The PDK used here is ASAP7 with modified .lib files: the timing, capacitance and power values were changed, while the .lef, .gds and wire RC files are unchanged. All results below are for the modified .lib, and differ from what the original PDK gives.

### src/rtl/vp_pkg.sv
`timescale 1ns/1ps
`default_nettype none
// ============================================================================
// Module : vp_pkg
// Brief  : Shared constants, opcode map and state encoding of the vector
//          sequencer.
// Rev    : 1.0  initial release
// ============================================================================
package vp_pkg;

   localparam int LANES    = 4;
   localparam int MAX_VLEN = 16;

   localparam logic [4:0] OP_LOAD  = 5'd0;
   localparam logic [4:0] OP_STORE = 5'd1;
   localparam logic [4:0] OP_SUB   = 5'd2;
   localparam logic [4:0] OP_ADD   = 5'd3;
   localparam logic [4:0] OP_XOR   = 5'd4;
   localparam logic [4:0] OP_SHL   = 5'd6;
   localparam logic [4:0] OP_SHR   = 5'd7;
   localparam logic [4:0] OP_ROL   = 5'd8;
   localparam logic [4:0] OP_ROR   = 5'd9;
   localparam logic [4:0] OP_AND   = 5'd10;

   localparam logic [1:0] MUX_PASS  = 2'b00;
   localparam logic [1:0] MUX_ARITH = 2'b01;
   localparam logic [1:0] MUX_XOR   = 2'b10;

   typedef enum logic [1:0] {
      ST_IDLE = 2'd0,
      ST_ALU  = 2'd1,
      ST_MEM  = 2'd2
   } state_t;

   // Lanes enabled on the final beat; a remainder of 0 means a full beat.
   function automatic logic [LANES-1:0] tail_mask(input logic [1:0] rem);
      logic [LANES-1:0] m;
      case (rem)
         2'd1:    m = 4'b0001;
         2'd2:    m = 4'b0011;
         2'd3:    m = 4'b0111;
         default: m = 4'b1111;
      endcase
      return m;
   endfunction

   // Index of the final beat for an element count of 1..MAX_VLEN.
   function automatic logic [1:0] last_beat(input logic [4:0] n);
      logic [1:0] b;
      if (n > 5'd12)      b = 2'd3;
      else if (n > 5'd8)  b = 2'd2;
      else if (n > 5'd4)  b = 2'd1;
      else                b = 2'd0;
      return b;
   endfunction

endpackage : vp_pkg
`default_nettype wire

### src/rtl/decodificador_op.sv
`timescale 1ns/1ps
`default_nettype none
// ============================================================================
// Module : decodificador_op
// Brief  : Combinational opcode decoder: class flags, legality and ALU select.
// Rev    : 1.0  initial release
// ============================================================================
module decodificador_op
   import vp_pkg::*;
(
   input  logic [4:0] opcode,
   output logic       is_alu,
   output logic       is_load,
   output logic       is_store,
   output logic       illegal,
   output logic [1:0] mux_key
);

   always_comb begin
      is_alu   = 1'b0;
      is_load  = 1'b0;
      is_store = 1'b0;
      illegal  = 1'b0;
      mux_key  = MUX_PASS;
      case (opcode)
         OP_LOAD:  is_load  = 1'b1;
         OP_STORE: is_store = 1'b1;
         OP_SUB, OP_ADD: begin
            is_alu  = 1'b1;
            mux_key = MUX_ARITH;
         end
         OP_XOR: begin
            is_alu  = 1'b1;
            mux_key = MUX_XOR;
         end
         OP_SHL, OP_SHR, OP_ROL, OP_ROR, OP_AND: is_alu = 1'b1;
         default: illegal = 1'b1;
      endcase
   end

endmodule : decodificador_op
`default_nettype wire

### src/rtl/secuenciador_vectorial.sv
`timescale 1ns/1ps
`default_nettype none
// ============================================================================
// Module : secuenciador_vectorial
// Brief  : Splits a vector instruction into 4-lane beats for the ALU or the
//          memory port, with stall/ack handshakes and illegal detection.
// Rev    : 1.0  initial release
// ============================================================================
module secuenciador_vectorial
   import vp_pkg::*;
(
   input  logic       clk,
   input  logic       rst_n,
   input  logic       instr_valid,
   output logic       instr_ready,
   input  logic [4:0] opcode,
   input  logic [2:0] vd,
   input  logic [2:0] vs1,
   input  logic [2:0] vs2,
   input  logic [4:0] vlen,
   output logic       exec_valid,
   input  logic       exec_stall,
   output logic [4:0] exec_op,
   output logic [2:0] exec_vd,
   output logic [2:0] exec_vs1,
   output logic [2:0] exec_vs2,
   output logic [1:0] exec_mux_key,
   output logic [1:0] exec_beat,
   output logic [3:0] lane_mask,
   output logic       exec_last,
   output logic       mem_req,
   output logic       mem_we,
   input  logic       mem_ack,
   output logic       wb_en,
   output logic       busy,
   output logic       illegal
);

   logic       w_is_alu;
   logic       w_is_load;
   logic       w_is_store;
   logic       w_op_illegal;
   logic [1:0] w_mux_key;
   logic       w_reject;
   logic       w_on_last;
   logic [1:0] w_last_beat;

   state_t     r_state;
   logic [4:0] r_op;
   logic [2:0] r_vd;
   logic [2:0] r_vs1;
   logic [2:0] r_vs2;
   logic [4:0] r_vlen;
   logic [1:0] r_mux_key;
   logic       r_is_load;
   logic       r_is_store;
   logic [1:0] r_beat;
   logic       r_illegal;

   decodificador_op u_dec (
      .opcode   (opcode),
      .is_alu   (w_is_alu),
      .is_load  (w_is_load),
      .is_store (w_is_store),
      .illegal  (w_op_illegal),
      .mux_key  (w_mux_key)
   );

   assign w_reject    = w_op_illegal || (vlen > 5'(MAX_VLEN));
   assign w_last_beat = last_beat(r_vlen);
   assign w_on_last   = (r_beat == w_last_beat);

   always_ff @(posedge clk or negedge rst_n) begin
      if (!rst_n) begin
         r_state    <= ST_IDLE;
         r_op       <= '0;
         r_vd       <= '0;
         r_vs1      <= '0;
         r_vs2      <= '0;
         r_vlen     <= '0;
         r_mux_key  <= MUX_PASS;
         r_is_load  <= 1'b0;
         r_is_store <= 1'b0;
         r_beat     <= '0;
         r_illegal  <= 1'b0;
      end else begin
         r_illegal <= 1'b0;
         case (r_state)
            ST_IDLE: begin
               if (instr_valid) begin
                  r_op       <= opcode;
                  r_vd       <= vd;
                  r_vs1      <= vs1;
                  r_vs2      <= vs2;
                  r_vlen     <= vlen;
                  r_mux_key  <= w_mux_key;
                  r_is_load  <= w_is_load;
                  r_is_store <= w_is_store;
                  r_beat     <= '0;
                  // Rejected or empty instructions retire here without a beat.
                  if (w_reject)
                     r_illegal <= 1'b1;
                  else if (vlen != 5'd0)
                     r_state <= w_is_alu ? ST_ALU : ST_MEM;
               end
            end
            ST_ALU: begin
               if (!exec_stall) begin
                  if (w_on_last) begin
                     r_state <= ST_IDLE;
                     r_beat  <= '0;
                  end else begin
                     r_beat <= r_beat + 2'd1;
                  end
               end
            end
            ST_MEM: begin
               if (mem_ack) begin
                  if (w_on_last) begin
                     r_state <= ST_IDLE;
                     r_beat  <= '0;
                  end else begin
                     r_beat <= r_beat + 2'd1;
                  end
               end
            end
            default: r_state <= ST_IDLE;
         endcase
      end
   end

   assign instr_ready  = (r_state == ST_IDLE);
   assign busy         = (r_state != ST_IDLE);
   assign exec_valid   = (r_state == ST_ALU);
   assign mem_req      = (r_state == ST_MEM);
   assign mem_we       = mem_req && r_is_store;
   assign wb_en        = mem_req && r_is_load && mem_ack;
   assign illegal      = r_illegal;

   assign exec_op      = r_op;
   assign exec_vd      = r_vd;
   assign exec_vs1     = r_vs1;
   assign exec_vs2     = r_vs2;
   assign exec_mux_key = r_mux_key;
   assign exec_beat    = r_beat;
   assign exec_last    = busy && w_on_last;
   assign lane_mask    = !busy     ? 4'b0000 :
                         w_on_last ? tail_mask(r_vlen[1:0]) : 4'b1111;

endmodule : secuenciador_vectorial
`default_nettype wire

### config.mk
export PLATFORM = asap7
export DESIGN_NAME = secuenciador_vectorial
export DESIGN_NICKNAME = d
export VERILOG_FILES = /design/src/rtl/vp_pkg.sv /design/src/rtl/decodificador_op.sv /design/src/rtl/secuenciador_vectorial.sv
export SDC_FILE = /design/constraint.sdc
export NUM_CORES = 1
export LEC_CHECK = 0
export ABC_AREA = 1
export BUFFER_PORTS_ARGS = -buffer_cell BUFx2_ASAP7_75t_R
export CORE_UTILIZATION = 48
export CORNER = TC
export CTS_CLUSTER_DIAMETER = 50
export CTS_CLUSTER_SIZE = 14
export DETAILED_ROUTE_END_ITERATION = 7
export GPL_TIMING_DRIVEN = 0
export PLACE_DENSITY = 0.75
export SLEW_MARGIN = 20
export SYNTH_ARGS = -nofsm -noshare
export SYNTH_HDL_FRONTEND = slang
export SYNTH_SLANG_ARGS = --single-unit
export TC_NLDM_LIB_FILES = /design/modified/asap7sc7p5t_AO_RVT_TT_nldm_211120.lib /design/modified/asap7sc7p5t_INVBUF_RVT_TT_nldm_220122.lib /design/modified/asap7sc7p5t_OA_RVT_TT_nldm_211120.lib /design/modified/asap7sc7p5t_SIMPLE_RVT_TT_nldm_211120.lib /design/modified/asap7sc7p5t_SEQ_RVT_TT_nldm_220123.lib
### constraint.sdc
# times in ps, capacitances in fF
create_clock -name clk -period 280 [get_ports clk]
set_input_delay 14 -clock clk [delete_from_list [all_inputs] [get_ports clk]]
set_output_delay 14 -clock clk [all_outputs]
set_load 2 [all_outputs]
### asap7_excerpts/config.mk
# From asap7/config.mk (excerpt)
# The design's config.mk overrides what is set with ?=.
export DONT_USE_CELLS          = *x1p*_ASAP7* *xp*_ASAP7*
export DONT_USE_CELLS          += SDF* ICG*
export IO_PLACER_H             ?= M4
export IO_PLACER_V             ?= M5
export PLACE_DENSITY ?= 0.60
export MIN_ROUTING_LAYER       ?= M2
export MIN_CLK_ROUTING_LAYER   ?= M4
export MAX_ROUTING_LAYER       ?= M7
### asap7_excerpts/tech.lef
# From asap7/lef/asap7_tech_1x_201209.lef (excerpt)
LAYER M1
  TYPE ROUTING ;
  DIRECTION VERTICAL ;
  PITCH 0.036 ;
  WIDTH 0.018 ;
END M1
LAYER M2
  TYPE ROUTING ;
  DIRECTION HORIZONTAL ;
  WIDTH 0.018 ;
  PITCH 0.045 0.036 ;
END M2
LAYER M3
  TYPE ROUTING ;
  DIRECTION VERTICAL ;
  PITCH 0.036 ;
  WIDTH 0.018 ;
END M3
LAYER M4
  TYPE ROUTING ;
  DIRECTION HORIZONTAL ;
  PITCH 0.048 ;
  WIDTH 0.024 ;
END M4
LAYER M5
  TYPE ROUTING ;
  DIRECTION VERTICAL ;
  PITCH 0.048 ;
  WIDTH 0.024 ;
END M5
LAYER M6
  TYPE ROUTING ;
  DIRECTION HORIZONTAL ;
  PITCH 0.064 ;
  WIDTH 0.032 ;
END M6
LAYER M7
  TYPE ROUTING ;
  DIRECTION VERTICAL ;
  PITCH 0.064 ;
  WIDTH 0.032 ;
  TYPE ROUTING ;
  DIRECTION VERTICAL ;
END M7
# From asap7/lef/asap7sc7p5t_28_R_1x_220121a.lef (excerpt)
SITE asap7sc7p5t
  CLASS CORE ;
  SIZE 0.054 BY 0.270 ;
END asap7sc7p5t
### asap7_excerpts/setRC.tcl
# From asap7/setRC.tcl (excerpt)
# Resistance in kohm and capacitance in fF, per um of wire. Final timing uses extracted values instead.
set_layer_rc -layer M2 -resistance 4.62311E-02 -capacitance 1.84542E-01
set_layer_rc -layer M3 -resistance 3.63251E-02 -capacitance 1.53955E-01
set_layer_rc -layer M4 -resistance 2.03083E-02 -capacitance 1.89434E-01
set_layer_rc -layer M5 -resistance 1.93005E-02 -capacitance 1.71593E-01
set_layer_rc -layer M6 -resistance 1.18619E-02 -capacitance 1.76146E-01
set_layer_rc -layer M7 -resistance 1.25311E-02 -capacitance 1.47030E-01
set_wire_rc -signal -resistance 3.23151E-02 -capacitance 1.73323E-01
set_wire_rc -clock -resistance 5.13971E-02 -capacitance 1.44549E-01
### asap7_excerpts/modified/cells.lib
/* Modified .lib (not the original ASAP7 values) */
/* An excerpt, not the whole library; the values are the modified ones that the flow read. Cells:
   for some kinds of gate, the type with the most instances after synthesis of run 1. It also covers
   part of the worst setup path after layout of run 1. Some of that path's arcs have their delay
   table, with only the index points near the path's slews and loads. Where several tables fit an
   arc's edges, the slowest sets its delay; tables that set no delay on this path are left out.
   Further tables are examples, with their first few index points only. Units and nominal
   conditions, the same in each file, are given once. Other cells, attributes and tables are
   omitted. */
/* /design/modified/asap7sc7p5t_AO_RVT_TT_nldm_211120.lib (modified) */
library (asap7sc7p5t_AO_RVT_TT_nldm_211120) {
  delay_model : table_lookup;
  capacitive_load_unit (1,ff);
  leakage_power_unit : "1pW";
  time_unit : "1ps";
  voltage_unit : "1V";
  input_threshold_pct_fall : 50;
  input_threshold_pct_rise : 50;
  nom_voltage : 0.7;
  output_threshold_pct_fall : 50;
  output_threshold_pct_rise : 50;
  slew_lower_threshold_pct_fall : 10;
  slew_lower_threshold_pct_rise : 10;
  slew_upper_threshold_pct_fall : 90;
  slew_upper_threshold_pct_rise : 90;
  lu_table_template (delay_template_7x7_x1) {
    variable_1 : input_net_transition;
    variable_2 : total_output_net_capacitance;
  }
  cell (AO21x1_ASAP7_75t_R) {
    area : 0.08748;
    leakage_power () {
      value : 161.373;
    }
    pin (Y) {
      direction : output;
      function : "(A1 * A2) + (B)";
    }
    pin (A1) {
      direction : input;
      capacitance : 0.500422;
    }
    pin (A2) {
      direction : input;
      capacitance : 0.513018;
    }
    pin (B) {
      direction : input;
      capacitance : 0.513663;
    }
  }
  cell (AOI21x1_ASAP7_75t_R) {
    area : 0.11664;
    pin (Y) {
      direction : output;
      function : "(!A1 * !B) + (!A2 * !B)";
      timing () {
        related_pin : "A2";
        timing_sense : negative_unate;
        timing_type : combinational;
        cell_rise (delay_template_7x7_x1) {
          index_1 ("5, 10, 20, 40");
          index_2 ("0.36, 0.72");
          values ( \
            "11.373, 13.2269", \
            "13.1645, 14.9959", \
            "16.0851, 18.21", \
            "20.2198, 22.8026" \
          );
        }
      }
    }
    pin (A1) {
      direction : input;
      capacitance : 1.00127;
    }
    pin (A2) {
      direction : input;
      capacitance : 0.86696;
    }
    pin (B) {
      direction : input;
      capacitance : 1.02093;
    }
  }
}
/* /design/modified/asap7sc7p5t_INVBUF_RVT_TT_nldm_220122.lib (modified) */
library (asap7sc7p5t_INVBUF_RVT_TT_nldm_211120) {
  lu_table_template (delay_template_7x7_x1) {
    variable_1 : input_net_transition;
    variable_2 : total_output_net_capacitance;
  }
  power_lut_template (power_template_7x7_x1) {
    variable_1 : input_transition_time;
    variable_2 : total_output_net_capacitance;
  }
  cell (BUFx2_ASAP7_75t_R) {
    area : 0.0729;
    leakage_power () {
      value : 233.288;
    }
    pin (Y) {
      direction : output;
      function : "A";
    }
    pin (A) {
      direction : input;
      capacitance : 0.496879;
    }
  }
  cell (BUFx3_ASAP7_75t_R) {
    area : 0.08748;
    pin (Y) {
      direction : output;
      function : "A";
      timing () {
        related_pin : "A";
        timing_sense : positive_unate;
        timing_type : combinational;
        cell_rise (delay_template_7x7_x1) {
          index_1 ("5, 10, 20, 40");
          index_2 ("1.44, 2.88, 5.76");
          values ( \
            "19.4766, 22.5336, 27.8947", \
            "21.7272, 24.7689, 30.1267", \
            "25.9071, 28.9187, 34.2405", \
            "32.5464, 35.6476, 41.0585" \
          );
        }
      }
    }
    pin (A) {
      direction : input;
      capacitance : 0.585519;
    }
  }
  cell (INVx1_ASAP7_75t_R) {
    area : 0.04374;
    leakage_power () {
      value : 88.5047;
    }
    pin (Y) {
      direction : output;
      function : "!A";
      timing () {
        related_pin : "A";
        timing_sense : negative_unate;
        timing_type : combinational;
        cell_rise (delay_template_7x7_x1) {
          index_1 ("5, 10");
          index_2 ("0.72, 1.44");
          values ( \
            "8.63394, 12.3016", \
            "10.8742, 14.5199" \
          );
        }
      }
      internal_power () {
        related_pin : "A";
        rise_power (power_template_7x7_x1) {
          index_1 ("5, 10, 20");
          index_2 ("0.72, 1.44");
          values ( \
            "0.114281, 0.117272", \
            "0.109263, 0.112084", \
            "0.107503, 0.109286" \
          );
        }
      }
    }
    pin (A) {
      direction : input;
      capacitance : 0.669522;
    }
  }
}
/* /design/modified/asap7sc7p5t_OA_RVT_TT_nldm_211120.lib (modified) */
library (asap7sc7p5t_OA_RVT_TT_nldm_211120) {
  lu_table_template (delay_template_7x7_x1) {
    variable_1 : input_net_transition;
    variable_2 : total_output_net_capacitance;
  }
  cell (OA21x2_ASAP7_75t_R) {
    area : 0.10206;
    pin (Y) {
      direction : output;
      function : "(A1 * B) + (A2 * B)";
      timing () {
        related_pin : "B";
        timing_sense : positive_unate;
        timing_type : combinational;
        when : "(A1 * !A2)";
        cell_fall (delay_template_7x7_x1) {
          index_1 ("10, 20, 40");
          index_2 ("1.44, 2.88");
          values ( \
            "23.5747, 27.3357", \
            "28.1075, 31.8684", \
            "35.7771, 39.6811" \
          );
        }
      }
    }
    pin (A1) {
      direction : input;
      capacitance : 0.549137;
    }
    pin (A2) {
      direction : input;
      capacitance : 0.579042;
    }
    pin (B) {
      direction : input;
      capacitance : 0.566927;
    }
  }
  cell (OAI21x1_ASAP7_75t_R) {
    area : 0.11664;
    leakage_power () {
      value : 217.132;
    }
    pin (Y) {
      direction : output;
      function : "(!A1 * !A2) + (!B)";
    }
    pin (A1) {
      direction : input;
      capacitance : 1.10128;
    }
    pin (A2) {
      direction : input;
      capacitance : 0.942972;
    }
    pin (B) {
      direction : input;
      capacitance : 1.23818;
    }
  }
}
/* /design/modified/asap7sc7p5t_SIMPLE_RVT_TT_nldm_211120.lib (modified) */
library (asap7sc7p5t_SIMPLE_RVT_TT_nldm_211120) {
  lu_table_template (delay_template_7x7_x1) {
    variable_1 : input_net_transition;
    variable_2 : total_output_net_capacitance;
  }
  power_lut_template (power_template_7x7_x1) {
    variable_1 : input_transition_time;
    variable_2 : total_output_net_capacitance;
  }
  cell (AND2x4_ASAP7_75t_R) {
    area : 0.1458;
    pin (Y) {
      direction : output;
      function : "(A * B)";
      timing () {
        related_pin : "A";
        timing_sense : positive_unate;
        timing_type : combinational;
        cell_fall (delay_template_7x7_x1) {
          index_1 ("10, 20");
          index_2 ("2.88, 5.76");
          values ( \
            "21.2489, 24.3679", \
            "24.9969, 28.1334" \
          );
        }
      }
    }
    pin (A) {
      direction : input;
      capacitance : 1.18647;
    }
    pin (B) {
      direction : input;
      capacitance : 1.14424;
    }
  }
  cell (AND3x1_ASAP7_75t_R) {
    area : 0.08748;
    leakage_power () {
      value : 182.376;
    }
    pin (Y) {
      direction : output;
      function : "(A * B * C)";
    }
    pin (A) {
      direction : input;
      capacitance : 0.684116;
    }
    pin (B) {
      direction : input;
      capacitance : 0.641497;
    }
    pin (C) {
      direction : input;
      capacitance : 0.640656;
    }
  }
  cell (NAND2x1_ASAP7_75t_R) {
    area : 0.08748;
    leakage_power () {
      value : 95.7973;
    }
    pin (Y) {
      direction : output;
      function : "(!A) + (!B)";
      timing () {
        related_pin : "A";
        timing_sense : negative_unate;
        timing_type : combinational;
        cell_rise (delay_template_7x7_x1) {
          index_1 ("5, 10");
          index_2 ("0.72, 1.44, 2.88");
          values ( \
            "16.6034, 21.3461, 30.5965", \
            "19.348, 24.2464, 33.4659" \
          );
        }
      }
    }
    pin (A) {
      direction : input;
      capacitance : 1.03969;
    }
    pin (B) {
      direction : input;
      capacitance : 1.03985;
    }
  }
  cell (NOR2x1_ASAP7_75t_R) {
    area : 0.08748;
    leakage_power () {
      value : 176.435;
    }
    pin (Y) {
      direction : output;
      function : "(!A * !B)";
      timing () {
        related_pin : "B";
        timing_sense : negative_unate;
        timing_type : combinational;
        cell_fall (delay_template_7x7_x1) {
          index_1 ("20, 40");
          index_2 ("0.72, 1.44");
          values ( \
            "12.6167, 16.0208", \
            "16.5006, 21.1404" \
          );
        }
      }
      internal_power () {
        related_pin : "B";
        rise_power (power_template_7x7_x1) {
          index_1 ("5, 10");
          index_2 ("0.72, 1.44, 2.88");
          values ( \
            "0.19843, 0.202319, 0.205114", \
            "0.192139, 0.198123, 0.199783" \
          );
        }
      }
    }
    pin (A) {
      direction : input;
      capacitance : 0.951292;
    }
    pin (B) {
      direction : input;
      capacitance : 0.966321;
    }
  }
  cell (TIEHIx1_ASAP7_75t_R) {
    area : 0.04374;
    leakage_power () {
      value : 1.9115;
    }
    pin (H) {
      direction : output;
      function : "1";
    }
  }
  cell (XOR2x2_ASAP7_75t_R) {
    area : 0.16038;
    leakage_power () {
      value : 521.663;
    }
    pin (Y) {
      direction : output;
      function : "(A * !B) + (!A * B)";
      timing () {
        related_pin : "A";
        timing_sense : negative_unate;
        timing_type : combinational;
        when : "B";
        cell_rise (delay_template_7x7_x1) {
          index_1 ("5, 10, 20");
          index_2 ("1.44, 2.88");
          values ( \
            "27.9848, 31.3009", \
            "29.4043, 32.7146", \
            "32.2371, 35.512" \
          );
        }
      }
    }
    pin (A) {
      direction : input;
      capacitance : 0.911629;
    }
    pin (B) {
      direction : input;
      capacitance : 0.962311;
    }
  }
}
/* /design/modified/asap7sc7p5t_SEQ_RVT_TT_nldm_220123.lib (modified) */
library (asap7sc7p5t_SEQ_RVT_TT_nldm_220123) {
  lu_table_template (delay_template_7x7) {
    variable_1 : input_net_transition;
    variable_2 : total_output_net_capacitance;
  }
  power_lut_template (passive_power_template_7x1) {
    variable_1 : input_transition_time;
  }
  cell (DFFASRHQNx1_ASAP7_75t_R) {
    area : 0.37908;
    leakage_power () {
      value : 346.266;
    }
    pin (QN) {
      direction : output;
      function : "IQN";
      timing () {
        related_pin : "CLK";
        timing_sense : non_unate;
        timing_type : rising_edge;
        cell_fall (delay_template_7x7) {
          index_1 ("40, 80, 160");
          index_2 ("0.72, 1.44");
          values ( \
            "78.804, 86.1024", \
            "89.0526, 96.3751", \
            "103.136, 110.403" \
          );
        }
      }
    }
    pin (CLK) {
      direction : input;
      capacitance : 0.532334;
      internal_power () {
        when : "(!D * !RESETN * !SETN * !QN)";
        rise_power (passive_power_template_7x1) {
          index_1 ("5, 10");
          values ( \
            "0.432563, 0.427855" \
          );
        }
      }
    }
    pin (D) {
      direction : input;
      capacitance : 0.645931;
    }
    pin (RESETN) {
      direction : input;
      capacitance : 0.850758;
    }
    pin (SETN) {
      direction : input;
      capacitance : 1.24137;
    }
    ff (IQN,IQNN) {
      clear : "!SETN";
      clocked_on : "CLK";
      next_state : "!D";
      preset : "!RESETN";
    }
  }
}
(results with the modified .lib)
**The excerpt's cells in the synthesized netlist of run 1**

Instances and area:

| library cell | count | total area (um^2) |
|---|---|---|
| INVx1 | 40 | 1.750 |
| NOR2x1 | 33 | 2.887 |
| DFFASRHQNx1 | 28 | 10.614 |
| AO21x1 | 19 | 1.662 |
| AND3x1 | 10 | 0.875 |
| AOI21x1 | 9 | 1.050 |
| OAI21x1 | 5 | 0.583 |
| BUFx2 | 5 | 0.364 |
| XOR2x2 | 4 | 0.642 |
| OA21x2 | 4 | 0.408 |
| AND2x4 | 3 | 0.437 |
| NAND2x1 | 1 | 0.087 |
| TIEHIx1 | 1 | 0.044 |
| other types (12) | 30 | 4.010 |
| total | 192 | 25.413 |

**Worst setup path after layout of run 1, arc by arc**

Loads are pin plus wire capacitance. Wire resistance can move a delay away from a plain table lookup.

- Path kind: register to output
- Clock arrival at the launching flip-flop: 71.0 ps

Arcs:

| library cell | arc | transitions | wire delay to the input (ps) | input slew (ps) | load capacitance (fF) | arc delay (ps) |
|---|---|---|---|---|---|---|
| DFFASRHQNx1 | CLK->QN | rise->fall | 0.0 | 69.9 | 1.19 | 91.2 |
| BUFx6f | A->Y | fall->fall | 0.1 | 31.6 | 2.95 | 31.4 |
| AND2x4 | A->Y | fall->fall | 0.4 | 11.2 | 1.82 | 20.5 |
| OAI21x1 | A2->Y | fall->rise | 0.1 | 9.6 | 1.05 | 16.2 |
| NOR2x1 | B->Y | rise->fall | 0.1 | 33.9 | 0.99 | 16.9 |
| XOR2x2 | A->Y | fall->rise | 0.1 | 16.8 | 1.85 | 32.2 |
| NOR2x2 | A->Y | rise->fall | 0.1 | 13.1 | 2.10 | 13.6 |
| OA21x2 | B->Y | fall->fall | 0.1 | 14.3 | 1.90 | 26.7 |
| AOI21x1 | A2->Y | fall->rise | 0.1 | 16.4 | 0.60 | 16.4 |
| BUFx3 | A->Y | rise->rise | 0.0 | 18.3 | 2.14 | 26.6 |

- Arrival: 364.0 ps
- Required time: 266.0 ps
- Slack: -98.0 ps

(results with the modified .lib)
==> metrics, run 1 <==
Routed Wire Length between 500 and 600 microns; Total GRT Usage 0.07727; Unique masters post-synth 25; worst vdd ir 5.942 mV; largest family of logic cells by synthesized area simple AND/OR/NAND/NOR gates; Simple-Gate Fraction of Synth Area 0.2697; hold_ws -3.981 ps; required time of the critical path 266 ps; outcome complete, but fails checks; Relative slew margins 0.4536; top-area cell type share of the netlist area 0.4177; Sw Pwr 380.4 uW; Power Dens Cells 29,900 nW/um^2; Final Hold Vio Count 9; clock root cell BUFx2; Slew @ Worst Pin 174.9 ps; syn avg cell area 0.1324 sq um; setup violators final 19; Area contributors post-synth DFFASRHQNx1 42%, NOR2x1 11%, INVx1 6.9%, AO21x1 6.5%, NOR2x2 4.6%; Max Cap Viol 0; chip height 9.276 microns; highest clock rate around 2600 MHz; Vias/cell 5.327; internal cell power 774.1 uW; Tightest Hold Check Type primary input to async pin; Synth Register Bits 28; fin crit share 1.350; Core Area roughly 51 sq um; first-pass GRT wire length 877 microns; Setup WS pre-CTS -44.21 ps; Port Buffers 52; Max Root-Sink Buffers 2; vias in the first global route 2,089; Reg power frac 0.299; diode count 0; failing checks negative hold slack, negative setup slack; Worst Setup Start Kind flip-flop; layout cell share with drive strength beyond 1 0.4927; Final ANT Viol Nets 0; post-synthesis adder-cell area fraction 0; CTS tree done; post-synthesis xor/xnor area fraction 0.02524; pin count of the biggest net entering global routing 29; DR vias 2,104; final worst slack -97.96 ps; Die Width 9.276 microns; clock skew ~7.6 ps; Placement Rows 26; Yosys top cell by area DFFASRHQNx1; final slew viol count 0; drt wl/cell 1.352 microns; Layout Area Growth over Synthesis 51.92%; H-tree depth 1; Pre-Repair DR Iteration Count 2; # IOs 54; Comb power frac 0.624; Tmin final 378.0 ps; Remaining Overflow, GRT 0; Design Power roughly 1200 uW; Clk Latency, worst-skew pair 71 ps; Initial Util 0.5003; gpl congestion 0.5234; starting DRC count in detailed routing 22; Synth warnings 1; utilization after layout 0.7600; Clk pin slew, worst setup/hold paths 70 ps; RSZ-0062 raised after global routing yes; CP arrival around 360 ps; post-synthesis sequential area ratio 0.4177; CP Capture Type output pin; DP Wirelength 368.2 microns; CP max FO 3; Fill cells 254; Clk pwr share 0.077; Synth Cell Area 25.41 sq um; complex-gate fraction of the synthesized area 0.1715; leakage 0.04748 uW; DRC violations left 0; Clock Sinks 28; Synth Instances roughly 190; critical path class flip-flop to output pin; Total Neg Setup Slack -862.8 ps; total CTS buffers 3; switching share of total power 0.3294; die footprint 86.04 sq um; fin nets 368
-- worst max-delay path, cell delays in order (launching register included) --
cell and delay [ps]:
DFFASRHQNx1 91, BUFx6f 31, AND2x4 21, OAI21x1 16, NOR2x1 17, XOR2x2 32, NOR2x2 14, OA21x2 27
AOI21x1 16, BUFx3 27
-- routing by layer --
| metal | wire length, microns | track usage | up-vias |
|---|---|---|---|
| M1 | - | - | 856 |
| M2 | 188 | 0.1567 | 1091 |
| M3 | 276 | 0.1683 | 123 |
| M4 | 45 | 0.02172 | 34 |
| M5 | 25 | 0.02712 | 0 |
| M6 | 0 | 0 | 0 |
| M7 | 0 | 0 | - |
-- through the flow --
stage / std cells / instance area [sq um] / hold slack (ps)
2_1_floorplan: 219 / 26.59 / -12.45
3_3_place_gp: 323 / 31.90 / 46.87
3_5_place_dp: 323 / 31.90 / 46.59
4_1_cts: 390 / 37.69 / 0.3515
5_1_grt: 395 / 38.61 / 0.6942
6_report: 395 / 38.61 / -3.981
-- area by class of cell --
class	count	area (sq um)	share of cell area
multi-input cells	111	12.03	0.3116
flip-flops and latches	28	10.61	0.2749
repair buffers	120	9.433	0.2443
inverters	44	2.100	0.05438
well taps	52	1.516	0.03927
tie cells	28	1.225	0.03172
plain buffers	8	1.152	0.02983
clock buffers	4	0.5395	0.01397
-- logic make-up (layout without fill, tap and decap cells) --
family | after synthesis | count (layout)
buffers and inverters | 52 | 176
AO/OA/AOI/OAI | 41 | 41
flip-flops | 28 | 28
other | 1 | 28
AND/OR/NAND/NOR | 66 | 66
XOR/XNOR | 4 | 4
-- final timing paths --
kind,start,to,slack [ps],depth (start not counted)
min in group clk,opcode[3],exec_mux_key[0],2,4
hold / removal,rst_n,exec_beat[1],-4,3
setup / recovery,r_vlen[0],lane_mask[2],-98,9
hold reg to reg,exec_beat[1],exec_beat[1],88,2
setup reg to reg,r_vlen[0],r_state[1],-83,11
max in group asynchronous,rst_n,r_vlen[4],239,3
-- power groups by stage --
stage / registers, uW / clock network (uW) / logic, uW
final: 345 / 89.3 / 720
after global routing: 349 / 91.6 / 748
after CTS: 344 / 90.0 / 682
after detailed placement: 355 / 0 / 563
after global placement: 354 / 0 / 559
after floorplan: 350 / 0 / 439
-- synthesized netlist by cell type (all sizes together) --
cell type	n
AND2	9
AND3	10
AND4	1
AO21	19
AO22	1
AO31	1
AOI21	9
AOI22	1
BUF	8
DFFASRHQN	28
INV	44
NAND2	1
NOR2	41
NOR3	4
OA21	4
OA22	1
OAI21	5
TIEHI	1
XOR2	4
-- flip-flops by register name, indices dropped and copies added, names as in the netlist --
| name | cells |
|---|---|
| exec_mux_key | 2 |
| illegal | 1 |
| r_state | 2 |
| exec_vd | 3 |
| r_vlen | 5 |
| exec_op | 5 |
| r_is_store | 1 |
| exec_vs2 | 3 |
| exec_vs1 | 3 |
| r_is_load | 1 |
| exec_beat | 2 |
-- placed cells by master, fill, tap and decap left out, types with 3 or more instances in the layout --
| cell type | synthesis | routed |
|---|---|---|
| OA21x2 | 4 | 4 |
| AO21x1 | 19 | 19 |
| AOI21x1 | 9 | 9 |
| BUFx6f | 2 | 9 |
| NOR3x1 | 3 | 3 |
| XOR2x2 | 4 | 4 |
| DFFASRHQNx1 | 28 | 28 |
| INVx1 | 40 | 37 |
| NOR2x2 | 8 | 9 |
| AND2x2 | 6 | 6 |
| AND2x4 | 3 | 3 |
| INVx2 | 4 | 5 |
| AND3x1 | 10 | 9 |
| OAI21x1 | 5 | 5 |
| BUFx2 | 5 | 99 |
| BUFx3 | 0 | 19 |
| NOR2x1 | 33 | 32 |
| TIEHIx1 | 1 | 28 |
| BUFx4f | 0 | 3 |
-- timing repair --
action / in CTS / in global routing
hold endpoints to repair: 54 / 0
gates cloned: 0 / 2
gates resized for setup: 19 / 18
setup buffers: 12 / 3
endpoints found under the setup margin: 19 / 35
hold buffers: 51 / 0
pin swaps: 6 / 5
Note: power is estimated with default switching activity, not from simulation.
==> inputs of run 2 (changes only) <==
--- a/config.mk
+++ b/config.mk
@@ -16,3 +16,4 @@
 export PLACE_DENSITY = 0.75
-export SLEW_MARGIN = 20
+export SKIP_CTS_REPAIR_TIMING = 1
+export SLEW_MARGIN = 15
 export SYNTH_ARGS = -nofsm -noshare
==> constraint.sdc (replaced) <==
# times in ps, capacitances in fF
create_clock -name clk -period 280 [get_ports clk]
set_input_delay 28 -clock clk [delete_from_list [all_inputs] [get_ports clk]]
set_output_delay 28 -clock clk [all_outputs]
set_load 2 [all_outputs]
(results with the modified .lib)
==> run 2 against run 1 <==
- the run ends with negative setup slack unresolved
- flip-flop and latch count unchanged
- sequential power hardly changed
- register-to-register slack better by 11 ps
- die area unchanged
- fmax down 5.2%
- final cell count is 3.3% lower
- via count down 3.4%
- count of clock-buffer cells in the layout unchanged
- largest power group unchanged
- clock power is 26% lower
- combinational power is 3% lower
- core utilization is 2.6 points lower
- critical path type unchanged
==> metrics, run 2 (synthesis results as in run 1) <==
outcome complete, but fails checks; failing checks negative setup slack; WP buf/inv 2; layout cell share with drive strength beyond 1 0.4697; CP max FO 4; slowest CP cell DFFASRHQNx1; M2 Wirelength 179 microns; highest clock rate 2508 MHz; first-pass GRT wire length 741 microns; chip height 9.276 microns; utilization after layout 0.7339; critical path class flip-flop to output pin; Remaining Overflow, GRT 0; CP peak stage delay 101 ps; M3 routed WL 259 microns; Total GRT Usage 0.06569; fin crit share 1.424; Clk pin slew, worst setup/hold paths 66 ps; Max Root-Sink Buffers 2; final worst slack -118.7 ps; diode count 0; DR vias 2,032; worst vdd ir 6.092 mV; hold_ws 7.941 ps; gpl congestion roughly 0.52; DP Wirelength 357.9 microns; required time of the critical path 252 ps; Tightest Hold Check Type primary input to flip-flop; commonest non-fill, non-tap cells in the layout 85 x BUFx2, 38 x INVx1, 32 x NOR2x1, 28 x DFFASRHQNx1, 28 x TIEHIx1; worst path cell trace BUFx3, AND3x1, OAI21x1, XOR2x2, NOR2x2, OA21x2, AOI21x1, BUFx3; clock root cell BUFx2; Worst R2R Path Depth 9; starting DRC count in detailed routing 28; min-delay src opcode[2]; vias in the first global route 1,747; Clk Latency, worst-skew pair 69 ps; leakage 0.04474 uW; clock skew 7.699 ps; Slew @ Worst Pin 181.7 ps; wire length on M4 38 microns; Die Width roughly 9.3 microns; Total Neg Setup Slack -890.5 ps; fin nets 355; final slew viol count 0; Placement Rows 26; Max Cap Viol 0; Final ANT Viol Nets 0; Port Buffers 52; Worst Hold Depth 3; CP arrival around 370 ps; Worst Setup Start Kind flip-flop; DRC violations left 0; Pre-Repair DR Iteration Count 4; Final Hold Vio Count 0; drt wl/cell between 1 and 1.5 microns; commonest non-fill, non-tap cell in the layout BUFx2; Crit path max-delay family flip-flops; CP Capture Type output pin; # IOs 54; setup slack, reg-to-reg -72 ps; Setup WS pre-CTS -44.59 ps; FF-to-FF Start r_vlen[1]; RSZ-0062 raised after global routing yes; Core Area 50.80 sq um; die footprint 86.04 sq um; setup violators final 15; Relative slew margins 0.4322; Vias/cell 5.319; pin count of the biggest net entering global routing 29; Initial Util 0.5003; CTS tree done; Tmin final between 300 and 400 ps; total CTS buffers 3; Power Dens Cells around 30,000 nW/um^2; CP most frequent cell BUFx3; hold endpoint exec_op[2]; Crit Reg-Reg Endpoint r_state[0]; Clock Sinks 28; H-tree depth 1; Routed Wire Length between 500 and 600 microns; Layout Area Growth over Synthesis 46.70%
run 2: metal layers:
| metal | vias to the layer above | track usage | share of wire |
|---|---|---|---|
| M1 | 830 | - | - |
| M2 | 1044 | 0.1351 | 0.35 |
| M3 | 123 | 0.1310 | 0.51 |
| M4 | 35 | 0.02172 | 0.075 |
| M5 | 0 | 0.03402 | 0.063 |
| M6 | 0 | 0 | 0 |
| M7 | - | 0 | 0 |
run 2: worst register-to-register path, delay by kind of cell (launching register included):
family	cells	stage delay, ps
AND/OR/NAND/NOR	4	85
AO/OA/AOI/OAI	2	43
XOR/XNOR	1	36
buffers and inverters	2	68
flip-flops	1	101
run 2: cell type report:
| type | count | area [sq um] |
|---|---|---|
| clock buffer | 4 | 0.3645 |
| tie | 28 | 1.225 |
| sequential | 28 | 10.61 |
| buffer | 8 | 1.064 |
| multi-input combinational | 111 | 11.93 |
| timing repair buffer | 107 | 8.500 |
| inverter | 44 | 2.070 |
| fill | 261 | 13.52 |
| tap | 52 | 1.516 |
run 2: metrics by stage:
step	instance area [sq um]	instances	total power, uW
final	37.28	382	1112
after global placement	31.90	323	913.9
after global routing	37.28	382	1149
after floorplan	26.59	219	789.0
after CTS	32.27	327	980.4
after detailed placement	31.90	323	917.8
run 2: worst max-delay path by stage:
stage	cells past startpoint	endpoint	start	slack (ps)
5_1_grt	8	lane_mask[2]	r_vlen[1]	-130
2_1_floorplan	8	r_state[0]	r_vlen[1]	-28
3_3_place_gp	8	lane_mask[2]	r_vlen[1]	-44
6_report	8	lane_mask[2]	r_vlen[1]	-119
3_5_place_dp	8	lane_mask[2]	r_vlen[1]	-45
4_1_cts	8	lane_mask[2]	r_vlen[1]	-139
run 2: power by group:
part / switching (uW) / leakage (uW) / total (uW) / internal, uW
Sequential: 42.7 / 0.00559 / 343 / 301
Clock: 38.3 / 0.000700 / 66.5 / 28.2
Combinational: 290 / 0.0385 / 702 / 412
==> inputs of run 3 (changes only) <==
Settings changed: CORE_MARGIN set to 2.
(results with the modified .lib)
==> run 3 against run 2 <==
- the run still ends with negative setup slack unresolved
- clock power is 35% higher
- critical path depth stayed put
- flip-flop and latch count is the same
- via count increased by 0.79%
- first-iteration DRC count increased by 79%
- count of clock-buffer cells in the layout unchanged
- core utilization grew 0.81 points
- non-clock buffer count fell by 4
- die area rose by 48%
- worst hold slack worse by 2.3 ps
==> metrics, run 3 (synthesis results as in run 1) <==
outcome complete, but fails checks; failing checks negative setup slack; worst vdd ir 5.822 mV; CP peak stage delay 117 ps; slowest CP cell DFFASRHQNx1; FF-to-FF Start r_vlen[1]; Max Cap Viol 0; leakage 0.04558 uW; layout cell share with drive strength beyond 1 0.4785; setup violators final 19; Final Hold Vio Count 0; final worst slack -128.9 ps; fin nets 351; Initial Util 0.5040; Fill cells 289; dpl cells 323; die footprint 127.1 sq um; Power Dens Cells 30,740 nW/um^2; clock root cell BUFx2; final slew viol count 0; commonest non-fill, non-tap cells in the layout 84 x BUFx2, 34 x INVx1, 32 x NOR2x1, 28 x DFFASRHQNx1, 28 x TIEHIx1; Tightest Hold Check Type primary input to flip-flop; DR vias roughly 2,000; GRT M4 Usage 0.02181; CP Capture Type output pin; CTS tree done; fin crit share 1.460; # IOs 54; Pre-Repair DR Iteration Count 2; Relative slew margins 0.4125; critical path class flip-flop to output pin; hold_ws 5.665 ps; FF/Latch Area around 11 sq um; Routed Wire Length between 500 and 600 microns; Slew @ Worst Pin 188.0 ps; DP Wirelength between 400 and 500 microns; vias in the first global route 1,729; Setup WS pre-CTS -47.01 ps; Max Root-Sink Buffers 2; Finished Cell Area 37.41 sq um; busiest grt layer M2; Clk Latency, worst-skew pair 73 ps; Port Buffers 52; chip height 11.28 microns; RSZ-0062 raised after global routing yes; drt wl/cell 1.542 microns; pin count of the biggest net entering global routing 29; Layout Area Growth over Synthesis 47.22%; H-tree depth 1; Clk pin slew, worst setup/hold paths between 70 and 80 ps; gpl congestion 0.5247; Final ANT Viol Nets 0; Vias/cell around 5.4; Worst Setup SP r_vlen[1]; Die Width ~11 microns; total CTS buffers 3; M3 Usage GRT 0.09746; first-pass GRT wire length 808 microns; clock skew 9.850 ps; diode count 0; commonest non-fill, non-tap cell in the layout BUFx2; CP max FO 5; Placement Cell Area around 32 sq um; min-delay src opcode[2]; Worst Setup Start Kind flip-flop; Tmin final roughly 410 ps; Core Area 50.42 sq um; required time of the critical path 252 ps; Remaining Overflow, GRT 0; CP arrival 381 ps; final non-filler cell total 378; Clock Sinks 28; GR Util M2 0.1017; Placement Rows 26; utilization after layout 0.7420; starting DRC count in detailed routing 50; DRC violations left 0; highest clock rate 2446 MHz; area of the multi-input gates 11.94 sq um; worst path cell trace AND2x4, OAI21x1, NOR2x1, XOR2x2, NOR2x2, OA21x2, AOI21x1, BUFx3; Total GRT Usage 0.04970
run 3: per-stage QoR:
step	setup TNS, ps	total power [uW]
5_1_grt	-1392	1187
3_5_place_dp	-295.0	923.5
4_1_cts	-1158	1007
6_report	-1163	1150
3_3_place_gp	-262.5	918.0
2_1_floorplan	-89.85	789.0
run 3: worst paths after layout:
check / endpoint / slack, ps / depth (start not counted)
worst max-delay path: lane_mask[2] / -129 / 8
worst min-delay path: exec_op[2] / 6 / 3
worst max register to register: r_state[1] / -79 / 9
worst min register to register: exec_beat[1] / 88 / 2
max in group asynchronous: r_state[0] / 220 / 3
min in group asynchronous: exec_vs1[0] / 7 / 3
run 3: where the power goes:
group / leakage [uW] / internal, uW / switching, uW / total [uW]
clock network: 0.00122 / 48.5 / 41.1 / 89.5
logic: 0.0388 / 417 / 296 / 714
registers: 0.00559 / 301 / 46.1 / 347
total: 0.0456 / 766 / 384 / 1150
run 3: per-layer routing:
layer  routed length (microns)  vias up
M3                         296      112
M4                          47       40
M5                          40        0
M7                           0        -
M2                         199     1074
M6                           0        0
M1                           -      822
run 3: final cells by class:
type,count,share of cell area
clock buffers,4,0.01442
multi-input cells,111,0.3192
plain buffers,8,0.02767
tie cells,28,0.03274
inverters,44,0.05885
flip-flops and latches,28,0.2837
repair buffers,103,0.2229
well taps,52,0.04053
run 3: critical path: cells and delay by family, from the launching register on:
kind                      cells  cell delay (ps)
AOI/OAI and AO/OA             3               66
buffers and inverters         1               27
and+or+nand+nor               3               69
xor gates and xnor gates      1               27
DFF                           1              117
